### src/rtl/dmem_arbiter.sv
// dmem_arbiter: shares one data-memory port between the CPU (port A) and an
// external loader/debug/DMA master (port B). Round-robin, one access per cycle,
// reads return one cycle after the grant through per-port data registers.
// Optional feature macro: DMEM_ARB_LOCK_EN (lets port B hold the memory for up
// to LOCK_MAX consecutive grants while b_lock is asserted).
module dmem_arbiter #(
  parameter int AW       = 16,
  parameter int DW       = 32,
  parameter int LOCK_MAX = 8
) (
  input  logic          clk,
  input  logic          rst_n,
  input  logic          a_req,
  input  logic          a_we,
  input  logic [AW-1:0] a_addr,
  input  logic [DW-1:0] a_wdata,
  output logic          a_gnt,
  output logic          a_rvalid,
  output logic [DW-1:0] a_rdata,
  output logic          a_stall,
  input  logic          b_req,
  input  logic          b_we,
  input  logic [AW-1:0] b_addr,
  input  logic [DW-1:0] b_wdata,
  input  logic          b_lock,
  output logic          b_gnt,
  output logic          b_rvalid,
  output logic [DW-1:0] b_rdata,
  output logic [AW-1:0] m_addr,
  output logic [DW-1:0] m_wdata,
  output logic          m_memwrite,
  output logic          m_memread,
  input  logic [DW-1:0] m_rdata
);

  typedef enum logic {PORT_A = 1'b0, PORT_B = 1'b1} port_e;

  port_e         last_reg, last_next;
  logic          gnt_a, gnt_b;
  logic          hold;      // port B owns the memory this cycle
  logic          lock_end;  // an ownership period finishes this cycle
  logic          a_rvalid_reg, b_rvalid_reg;
  logic [DW-1:0] a_rdata_reg, b_rdata_reg;

`ifdef DMEM_ARB_LOCK_EN
  localparam int CW = ($clog2(LOCK_MAX + 1) > 3) ? $clog2(LOCK_MAX + 1) : 3;
  localparam logic [CW-1:0] LAST_CNT = CW'(LOCK_MAX - 1);

  logic [CW-1:0] lock_cnt_reg, lock_cnt_next;
  logic          owned;

  assign owned    = (lock_cnt_reg != '0);
  assign hold     = owned & b_req & b_lock;
  assign lock_end = owned & ~hold;

  // Count grants inside a locked burst; the LOCK_MAX-th grant releases ownership,
  // so the counter is cleared at that edge instead of holding LOCK_MAX.
  always_comb begin
    lock_cnt_next = lock_cnt_reg;
    if (owned) begin
      if (!hold || lock_cnt_reg >= LAST_CNT) begin
        lock_cnt_next = '0;
      end else begin
        lock_cnt_next = lock_cnt_reg + CW'(1);
      end
    end else if (gnt_b && b_lock && (LOCK_MAX > 1)) begin
      lock_cnt_next = CW'(1);
    end
  end

  // Lock counter register
  always_ff @(posedge clk or negedge rst_n) begin
    if (!rst_n) begin
      lock_cnt_reg <= '0;
    end else begin
      lock_cnt_reg <= lock_cnt_next;
    end
  end
`else
  logic unused_b_lock;
  assign unused_b_lock = b_lock;
  assign hold          = 1'b0;
  assign lock_end      = 1'b0;
`endif

  // Grant selection: lock ownership first, then round-robin against last winner.
  // Grants are forced low while reset is asserted so no strobe reaches memory.
  always_comb begin
    gnt_a = 1'b0;
    gnt_b = 1'b0;
    if (hold) begin
      gnt_b = 1'b1;
    end else if (a_req && b_req) begin
      if (last_reg == PORT_B) gnt_a = 1'b1;
      else                    gnt_b = 1'b1;
    end else if (a_req) begin
      gnt_a = 1'b1;
    end else if (b_req) begin
      gnt_b = 1'b1;
    end
    if (!rst_n) begin
      gnt_a = 1'b0;
      gnt_b = 1'b0;
    end
  end

  // Memory-side mux: the granted port drives address, data and strobes; idle is all zero.
  always_comb begin
    m_addr     = '0;
    m_wdata    = '0;
    m_memwrite = 1'b0;
    m_memread  = 1'b0;
    if (gnt_a) begin
      m_addr     = a_addr;
      m_wdata    = a_wdata;
      m_memwrite = a_we;
      m_memread  = ~a_we;
    end else if (gnt_b) begin
      m_addr     = b_addr;
      m_wdata    = b_wdata;
      m_memwrite = b_we;
      m_memread  = ~b_we;
    end
  end

  // Last-winner update; the end of a lock period hands priority back to port A.
  always_comb begin
    last_next = last_reg;
    if (lock_end)   last_next = PORT_B;
    else if (gnt_a) last_next = PORT_A;
    else if (gnt_b) last_next = PORT_B;
  end

  // Round-robin state
  always_ff @(posedge clk or negedge rst_n) begin
    if (!rst_n) begin
      last_reg <= PORT_B;
    end else begin
      last_reg <= last_next;
    end
  end

  // Read return: capture memory data at the end of a read grant, valid for one cycle.
  always_ff @(posedge clk or negedge rst_n) begin
    if (!rst_n) begin
      a_rvalid_reg <= 1'b0;
      b_rvalid_reg <= 1'b0;
      a_rdata_reg  <= '0;
      b_rdata_reg  <= '0;
    end else begin
      a_rvalid_reg <= gnt_a & ~a_we;
      b_rvalid_reg <= gnt_b & ~b_we;
      if (gnt_a && !a_we) a_rdata_reg <= m_rdata;
      if (gnt_b && !b_we) b_rdata_reg <= m_rdata;
    end
  end

  assign a_gnt    = gnt_a;
  assign b_gnt    = gnt_b;
  assign a_stall  = a_req & ~gnt_a;
  assign a_rvalid = a_rvalid_reg;
  assign b_rvalid = b_rvalid_reg;
  assign a_rdata  = a_rdata_reg;
  assign b_rdata  = b_rdata_reg;

endmodule

### config.mk
export PLATFORM = ihp-sg13g2
export DESIGN_NAME = dmem_arbiter
export DESIGN_NICKNAME = d
export VERILOG_FILES = /design/src/rtl/dmem_arbiter.sv
export SDC_FILE = /design/constraint.sdc
export NUM_CORES = 1
export LEC_CHECK = 0
export ABC_AREA = 0
export BUFFER_PORTS_ARGS = -buffer_cell sg13g2_buf_4
export CAP_MARGIN = 20
export CORE_UTILIZATION = 44
export DETAILED_ROUTE_END_ITERATION = 10
export GPL_ROUTABILITY_DRIVEN = 0
export GPL_TIMING_DRIVEN = 0
export PLACE_DENSITY = 0.82
export REMOVE_ABC_BUFFERS = 1
export SYNTH_ARGS = -nofsm -noshare
export SYNTH_HDL_FRONTEND = slang
export SYNTH_SLANG_ARGS = --single-unit
### constraint.sdc
create_clock -name clk -period 1.1 [get_ports clk]
set_clock_uncertainty 0.1 [all_clocks]
set_input_delay 0.11 -clock clk [delete_from_list [all_inputs] [get_ports clk]]
set_output_delay 0.11 -clock clk [all_outputs]
set_load 0.05 [all_outputs]
==> results of run 1 <==
## worst max path at each step
| stage | from | endpoint | slack (ns) |
|---|---|---|---|
| 2_1_floorplan | last_reg$_DFFE_PN1P_ | m_addr[0] | -0.82 |
| 3_3_place_gp | rst_n | m_memread | -1.44 |
| 3_5_place_dp | rst_n | m_memread | -0.92 |
| 4_1_cts | last_reg$_DFFE_PN1P_ | m_wdata[15] | -0.41 |
| 5_1_grt | last_reg$_DFFE_PN1P_ | m_addr[7] | -0.50 |
| 6_report | last_reg$_DFFE_PN1P_ | m_memread | -0.43 |
## layout make-up
class / instances / area [µm²]
Inverter: 50 / 277.6
Timing Repair Buffer: 380 / 5988
Clock buffer: 17 / 391.9
Sequential cell: 67 / 3284
Fill cell: 306 / 1132
Clock inverter: 13 / 70.76
Multi-Input combinational cell: 176 / 2192
## logic make-up after synthesis
group                  count (synthesis)  synth area share [%]
multiplexers                          64                 18.92
AND/OR/NAND/NOR                       62                 9.284
AO/OA/AOI/OAI                         50                 7.392
buffers and inverters                 75                 10.91
flip-flops                            67                 53.49
## worst reg2reg max path: cells and delay by family, from the launching register on
family                 cells  stage delay [ns]
buffers and inverters     10             0.70
and+or+nand+nor            2             0.20
muxes                      1             0.18
DFF                        1             0.20
## per-layer routing
layer | up-vias | track usage [%] | share of wire (%) | routed length (µm)
Metal5 | - | 0 | 0 | 0
Metal4 | 0 | 0 | 3.5 | 904
Metal3 | 148 | 22.90 | 49 | 12890
Metal2 | 1901 | 29.94 | 47 | 12270
Metal1 | 1894 | - | - | -
## timing repair
item | CTS | global route
pin swaps | 7 | 10
endpoints found under the hold margin | 72 | 0
endpoints found under the setup margin | 115 | 98
hold buffers | 37 | 0
setup buffers | 10 | 37
gates resized for setup | 79 | 66
## per-stage QoR
stage,area (µm²),setup WS (ns)
floorplan,5739,-0.8227
global placement,9397,-1.436
detailed placement,9731,-0.9211
CTS,11400,-0.4118
global route,12200,-0.4975
finish,12200,-0.4260
## power breakdown
part	switching [µW]	internal [µW]
combinational	1950	1550
clock	801	1130
sequential	286	4030
## cell usage after synthesis, types with 2 or more instances
master / instances
mux2_1: 64
nand2b_1: 2
buf_1: 9
o21ai_1: 50
nand3_1: 49
buf_2: 7
nand2_1: 3
inv_1: 50
and2_1: 2
buf_8: 5
dfrbpq_1: 67
buf_16: 3
==> results.sh, run 1 <==
export IMPL_mostFrequentLayoutCell="buf_4"
export IMPL_critPathMaxFanout=6
export IMPL_cp_common_cell="buf_8"
export IMPL_h_tree_depth=4
export IMPL_cp_data_arrival_time_ns=1.32
export IMPL_ys_seq_area_share_pct=53.49
export IMPL_slew_viol_final=0
export IMPL_final_cell_mix="buf_4, dfrbpq_1, mux2_1"
export IMPL_rows=30
export IMPL_syn_avg_cell_area_um2=19.30
export IMPL_core_area_um2=13340
export IMPL_fmax_mhz=655.3
export IMPL_die_w_um=153.1
export IMPL_status="finished with violations"
export IMPL_cts_tree="done"
export IMPL_rsz0062_at_grt="true"
export IMPL_drive_above_1_share_pct=47.23
export IMPL_drv_fanout=1
export IMPL_grt_total_usage_pct=13.02
export IMPL_finalCriticalPeriod_ns=1.526
export IMPL_taps=0
export IMPL_final_util_pct=91.51
export IMPL_rr_endpoint="a_rdata[19]$_DFFE_PN0P_"
export IMPL_drt_wl_total_mm=26.06
export IMPL_instances_no_fill=703
export IMPL_initial_core_util_pct=46.01
export IMPL_ant_nets=0
export IMPL_drtPass1Iterations=4
export IMPL_critPathKind="reg2out"
export IMPL_first_iter_violations=287
export IMPL_ir_worst_vdd_mv=30.16
export IMPL_die_h_um=153.1
export IMPL_setup_slack_ns=-0.4260
export IMPL_hp_class="in2async"
export IMPL_io_buffers=252
export IMPL_synth_cell_types=19
export IMPL_grt_max_degree=17
export IMPL_nets=827
export IMPL_netlist_area_um2=6136
export IMPL_antenna_found_initial=0
export IMPL_cp_required_ns=0.89
export IMPL_via_per_inst=5.609
export IMPL_cts_made_buffers=17
export IMPL_critPathBufInv=4
export IMPL_areaGrowthSynthToFinish_pct=98.88
export IMPL_crit_chain="nand2b_1, buf_1, and4_2, buf_8, buf_16, or2_1, buf_8"
export IMPL_maxSlewHeadroom_pct=89.69
export IMPL_grt_pass1_wl_mm=32.48
export IMPL_finalHoldViolCount=0
export IMPL_ioPinCount=254
export IMPL_drc=0
export IMPL_worstMarginPinSlew_ns=0.2586
export IMPL_synth_area_leader_cell="dfrbpq_1"
export IMPL_slowest_delay_ns=0.21
export IMPL_endpoint_kind="output port"
export IMPL_r2r_start="last_reg$_DFFE_PN1P_"
export IMPL_vias=3943
export IMPL_crit_slowest_cell="and4_2"
export IMPL_r2r_slack_ns=-0.42
export IMPL_powerDensity_nw_per_um2=798.9
export IMPL_synth_top_cells_by_area="dfrbpq_1, mux2_1, o21ai_1"
export IMPL_yosys_warnings=1
export IMPL_path_depth=7
export IMPL_insertion_delay_ns=0.33
export IMPL_crit_family="simple AND/OR/NAND/NOR gates"
export IMPL_violations="max-fanout violations, negative setup slack"
export IMPL_rr_worst_depth=13
export IMPL_netlist_area_leader_share_pct=53.49
export IMPL_ys_ff_latch=67
export IMPL_postSynthCellCount=318
export IMPL_dieArea_um2=23440
export IMPL_dp_final_hpwl_mm=17.39
export IMPL_clkTransAtPathRegs_ns=0.03
export IMPL_fin_tns_setup_ns=-29.90
export IMPL_diodes=0
export IMPL_grt_pass1_vias=3920
export IMPL_total_power_uw=9749
export IMPL_finalCritPeriodShare_pct=138.7
export IMPL_clockRootBuffer="buf_4"
export IMPL_clock_path_buffers=2
export IMPL_grt_ovfl_total=0
export IMPL_max_cap_violations=0
export IMPL_clock_sinks=67
export IMPL_place_inst=591
export IMPL_synth_main_ff_cell="dfrbpq_1"
export IMPL_hold_slack_ns=0.04367
export IMPL_detail_route_wl_per_cell_um=37.07
export IMPL_startpoint_type="flip-flop"
export IMPL_leakage_uw=0.2577
export IMPL_setup_viol=116
Power figures use the tool's default switching activity.
==> run 2: changes to the inputs <==
--- a/config.mk
+++ b/config.mk
@@ -8,11 +8,10 @@
 export ABC_AREA = 0
 export BUFFER_PORTS_ARGS = -buffer_cell sg13g2_buf_4
 export CAP_MARGIN = 20
-export CORE_UTILIZATION = 44
+export CORE_UTILIZATION = 30
 export DETAILED_ROUTE_END_ITERATION = 10
 export GPL_ROUTABILITY_DRIVEN = 0
 export GPL_TIMING_DRIVEN = 0
-export PLACE_DENSITY = 0.82
 export REMOVE_ABC_BUFFERS = 1
 export SYNTH_ARGS = -nofsm -noshare
 export SYNTH_HDL_FRONTEND = slang
==> constraint.sdc (replaced) <==
create_clock -name clk -period 1.75 [get_ports clk]
set_clock_uncertainty 0.1 [all_clocks]
set_input_delay 0.175 -clock clk [delete_from_list [all_inputs] [get_ports clk]]
set_output_delay 0.175 -clock clk [all_outputs]
set_load 0.05 [all_outputs]
==> results.sh, run 2 (synthesis results as in run 1) <==
export IMPL_fin_area_um2=11160
export IMPL_slew_viol_final=0
export IMPL_grt_pass1_vias=3849
export IMPL_areaGrowthSynthToFinish_pct=81.90
export IMPL_maxSlewHeadroom_pct=89.90
export IMPL_vias=3383
export IMPL_critPathKind="reg2out"
export IMPL_drc=0
export IMPL_critPathMaxFanout=8
export IMPL_mostFrequentLayoutCell="buf_4"
export IMPL_grt_pass1_wl_mm=30.81
export IMPL_ir_worst_vdd_mv=9.736
export IMPL_drive_above_1_share_pct=43.01
export IMPL_instances_no_fill=658
export IMPL_dp_final_hpwl_mm=17.17
export IMPL_drtPass1Iterations=4
export IMPL_hold_slack_ns=0.03612
export IMPL_final_util_pct=55.98
export IMPL_place_inst=595
export IMPL_startpoint_type="flip-flop"
export IMPL_violations="max-fanout violations"
export IMPL_drv_fanout=1
export IMPL_worstMarginPinSlew_ns=0.2532
export IMPL_dpl_instance_area_um2=9760
export IMPL_insertion_delay_ns=0.29
export IMPL_powerDensity_nw_per_um2=593.2
export IMPL_cp_required_ns=1.47
export IMPL_rows=37
export IMPL_clkTransAtPathRegs_ns=0.03
export IMPL_endpoint_kind="output port"
export IMPL_diodes=0
export IMPL_first_iter_violations=148
export IMPL_cts_tree="done"
export IMPL_clock_path_buffers=2
export IMPL_hp_class="in2reg"
export IMPL_max_cap_violations=0
export IMPL_detail_route_wl_per_cell_um=32.48
export IMPL_leakage_uw=0.6770
export IMPL_drt_wl_total_mm=21.37
export IMPL_nets=782
export IMPL_clock_sinks=67
export IMPL_antenna_found_initial=0
export IMPL_via_per_inst=5.141
export IMPL_initial_core_util_pct=30.78
export IMPL_taps=0
export IMPL_ant_nets=0
export IMPL_die_h_um=178.0
export IMPL_finalCritPeriodShare_pct=93.37
export IMPL_finalHoldViolCount=0
export IMPL_status="finished with violations"
export IMPL_die_w_um=178.0
export IMPL_grt_total_usage_pct=9.146
export IMPL_setup_viol=0
export IMPL_cts_made_buffers=17
export IMPL_rsz0062_at_grt="false"
export IMPL_ioPinCount=254
export IMPL_core_area_um2=19940
export IMPL_clockRootBuffer="buf_8"
export IMPL_dieArea_um2=31690
export IMPL_fmax_mhz=612.0
export IMPL_final_cell_mix="buf_4, dfrbpq_1, mux2_1"
export IMPL_grt_ovfl_total=0
export IMPL_finalCriticalPeriod_ns=1.634
export IMPL_io_buffers=252
export IMPL_grt_max_degree=17
export IMPL_h_tree_depth=4
export IMPL_total_power_uw=6622
export IMPL_n_fill_cell=1036
export IMPL_cp_data_arrival_time_ns=1.36
[run 2: cell count changes in the layout (fill, tap and decap cells not counted), moves of 2 or more]
cell           before  now
buf_8              47    1
buf_2              10    7
buf_4             254  256
buf_1              35   39
dlygate4sd3_1      37   33
buf_16             14   16
[run 2: layout make-up]
class | instances | area (µm²) | share of cell area [%]
inverters | 50 | 272.2 | 2.438
multi-input cells | 176 | 2186 | 19.59
clock inverters | 13 | 70.76 | 0.6339
clock buffers | 17 | 749.3 | 6.713
repair buffers | 335 | 4601 | 41.22
flip-flops and latches | 67 | 3282 | 29.41
[run 2: power by group]
group / internal (µW) / total, µW / switching, µW
Clock: 1390 / 1950 / 563
Combinational: 842 / 1990 / 1150
Sequential: 2540 / 2680 / 146
[run 2: critical path, stage by stage (launching register included)]
cell and delay [ns]:
dfrbpq_1 0.22, nand2b_1 0.11, nand2b_1 0.08, buf_1 0.14, buf_1 0.18, o21ai_1 0.16, buf_4 0.17
[run 2: repair_timing]
action	CTS	global route
hold endpoints to repair	65	0
setup buffers	0	1
pin swaps	0	1
gates resized for setup	10	6
hold buffers	33	0
setup endpoints to repair	25	35
[run 2: routing by layer]
metal | wire length [µm] | vias to the layer above | track usage, %
Metal3 | 11910 | 38 | 17.65
Metal5 | 0 | - | 0
Metal4 | 257 | 0 | 0.2284
Metal1 | - | 1799 | -
Metal2 | 9203 | 1546 | 18.66
[run 2: stage by stage]
| stage | TNS [ns] | setup WS (ns) |
|---|---|---|
| global route | 0 | 0.007646 |
| detailed placement | -6.992 | -0.2636 |
| finish | 0 | 0.1160 |
| floorplan | -11.65 | -0.2377 |
| CTS | -0.01295 | -0.01295 |
| global placement | -85.81 | -1.035 |
[run 2: worst paths after layout]
path	depth (start not counted)	endpoint	startpoint	slack, ns
setup / recovery	6	m_wdata[14]	last_reg$_DFFE_PN1P_	0.12
hold / removal	4	last_reg$_DFFE_PN1P_	b_req	0.04
setup reg to reg	6	a_rdata[5]$_DFFE_PN0P_	last_reg$_DFFE_PN1P_	0.21
hold reg to reg	1	b_rdata[0]$_DFFE_PN0P_	b_rdata[0]$_DFFE_PN0P_	0.22
max in group asynchronous	3	b_rdata[7]$_DFFE_PN0P_	rst_n	1.01
min in group asynchronous	2	b_rdata[24]$_DFFE_PN0P_	rst_n	0.12
==> run 3: changes to the inputs <==
--- a/config.mk
+++ b/config.mk
@@ -8,10 +8,12 @@
 export ABC_AREA = 0
 export BUFFER_PORTS_ARGS = -buffer_cell sg13g2_buf_4
 export CAP_MARGIN = 20
-export CORE_UTILIZATION = 30
+export CORE_UTILIZATION = 44
+export CTS_CLUSTER_DIAMETER = 120
 export DETAILED_ROUTE_END_ITERATION = 10
 export GPL_ROUTABILITY_DRIVEN = 0
 export GPL_TIMING_DRIVEN = 0
+export PLACE_DENSITY = 0.82
 export REMOVE_ABC_BUFFERS = 1
 export SYNTH_ARGS = -nofsm -noshare
 export SYNTH_HDL_FRONTEND = slang
==> constraint.sdc (replaced) <==
create_clock -name clk -period 1.8 [get_ports clk]
set_clock_uncertainty 0.1 [all_clocks]
set_input_delay 0.18 -clock clk [delete_from_list [all_inputs] [get_ports clk]]
set_output_delay 0.18 -clock clk [all_outputs]
set_load 0.05 [all_outputs]
==> results.sh, run 3 (synthesis results as in run 1) <==
export IMPL_clockRootBuffer="buf_4"
export IMPL_grt_ovfl_total=0
export IMPL_taps=0
export IMPL_clkTransAtPathRegs_ns=0.03
export IMPL_drt_wl_total_mm=22.39
export IMPL_initial_core_util_pct=46.01
export IMPL_io_buffers=252
export IMPL_fin_tns_setup_ns=0
export IMPL_final_util_pct=81.36
export IMPL_grt_total_usage_pct=12.96
export IMPL_worstMarginPinSlew_ns=0.2612
export IMPL_critPathMaxFanout=8
export IMPL_drive_above_1_share_pct=43.97
export IMPL_violations="max-fanout violations"
export IMPL_detail_route_wl_per_cell_um=34.18
export IMPL_setup_viol=0
export IMPL_finalCritPeriodShare_pct=93.27
export IMPL_insertion_delay_ns=0.33
export IMPL_core_area_um2=13340
export IMPL_clock_sinks=67
export IMPL_ant_nets=0
export IMPL_h_tree_depth=4
export IMPL_via_per_inst=5.359
export IMPL_grtUsagemetal3_pct=22.62
export IMPL_rsz0062_at_grt="false"
export IMPL_busiest_layer="Metal2"
export IMPL_dp_final_hpwl_mm=17.39
export IMPL_powerDensity_nw_per_um2=526.5
export IMPL_die_w_um=153.1
export IMPL_endpoint_kind="output port"
export IMPL_antenna_found_initial=0
export IMPL_cts_made_buffers=17
export IMPL_final_cell_mix="buf_4, dfrbpq_1, mux2_1"
export IMPL_cts_tree="done"
export IMPL_cp_required_ns=1.52
export IMPL_cp_data_arrival_time_ns=1.40
export IMPL_status="finished with violations"
export IMPL_grt_pass1_wl_mm=32.15
export IMPL_mostFrequentLayoutCell="buf_4"
export IMPL_clock_path_buffers=2
export IMPL_drv_fanout=1
export IMPL_grt_max_degree=17
export IMPL_dpl_instance_area_um2=9731
export IMPL_postCtsSetupBuffers=0
export IMPL_metal4_usage_pct=0.1949
export IMPL_grt_pass1_vias=3831
export IMPL_max_cap_violations=0
export IMPL_diodes=0
export IMPL_finalCriticalPeriod_ns=1.679
export IMPL_dieArea_um2=23440
export IMPL_fmax_mhz=595.7
export IMPL_slew_viol_final=0
export IMPL_nets=779
export IMPL_total_power_uw=5713
export IMPL_maxSlewHeadroom_pct=89.58
export IMPL_drtPass1Iterations=4
export IMPL_hp_class="in2async"
export IMPL_vias=3510
export IMPL_drc=0
export IMPL_pre_cts_ws_ns=-0.3611
export IMPL_critPathKind="reg2out"
export IMPL_leakage_uw=0.2876
export IMPL_first_iter_violations=227
export IMPL_ir_worst_vdd_mv=10.60
export IMPL_die_h_um=153.1
export IMPL_fin_area_um2=10850
export IMPL_areaGrowthSynthToFinish_pct=76.82
export IMPL_ioPinCount=254
export IMPL_grtUsagemetal2_pct=29.82
export IMPL_rows=30
export IMPL_startpoint_type="flip-flop"
export IMPL_setup_slack_ns=0.1212
export IMPL_finalHoldViolCount=0
-- run 3: metal layers --
layer	wire length, µm	share of wire [%]
Metal2	10370	46
Metal3	11550	52
Metal4	461	2.1
Metal5	0	0
-- run 3: repair_timing --
action | in CTS | in global routing
hold buffers | 33 | 2
cloned | 0 | 0
endpoints found under the setup margin | 33 | 30
hold endpoints to repair | 65 | 4
resized for setup | 15 | 12
pin swaps | 0 | 1
-- run 3: stage by stage --
stage | hold WS [ns] | cells
after floorplan | 0.1770 | 293
after detailed placement | 0.2121 | 591
after global placement | 0.2053 | 545
after global routing | 0.01402 | 655
final | 0.04003 | 655
after CTS | 0.005501 | 654
-- run 3: worst max-delay path, stage by stage, from the launching register on --
cell and delay, ns:
dfrbpq_2 0.20, and2_1 0.09, nor3_2 0.07, buf_2 0.16, buf_4 0.17, buf_4 0.15, or2_1 0.11, buf_4 0.13
-- run 3: layout make-up --
type	instances	area (µm²)
Timing Repair Buffer	332	4645
Sequential cell	67	3284
Fill cell	469	2486
Multi-Input combinational cell	176	2186
Clock buffer	17	391.9
Inverter	50	272.2
Clock inverter	13	70.76
-- run 3: power by group --
part / internal, µW / switching, µW
Clock: 690 / 446
Combinational: 824 / 1130
Sequential: 2460 / 157
Total: 3980 / 1730
-- run 3: worst paths after layout --
kind	from	endpoint	slack (ns)	cells past startpoint
max	last_reg$_DFFE_PN1P_	m_memread	0.12	7
min	rst_n	a_rdata[17]$_DFFE_PN0P_	0.04	2
max reg2reg	last_reg$_DFFE_PN1P_	b_rdata[28]$_DFFE_PN0P_	0.38	5
min reg2reg	last_reg$_DFFE_PN1P_	last_reg$_DFFE_PN1P_	0.21	1
max in group asynchronous	rst_n	a_rdata[18]$_DFFE_PN0P_	0.93	4
min in group clk	b_req	b_rdata[10]$_DFFE_PN0P_	0.12	3
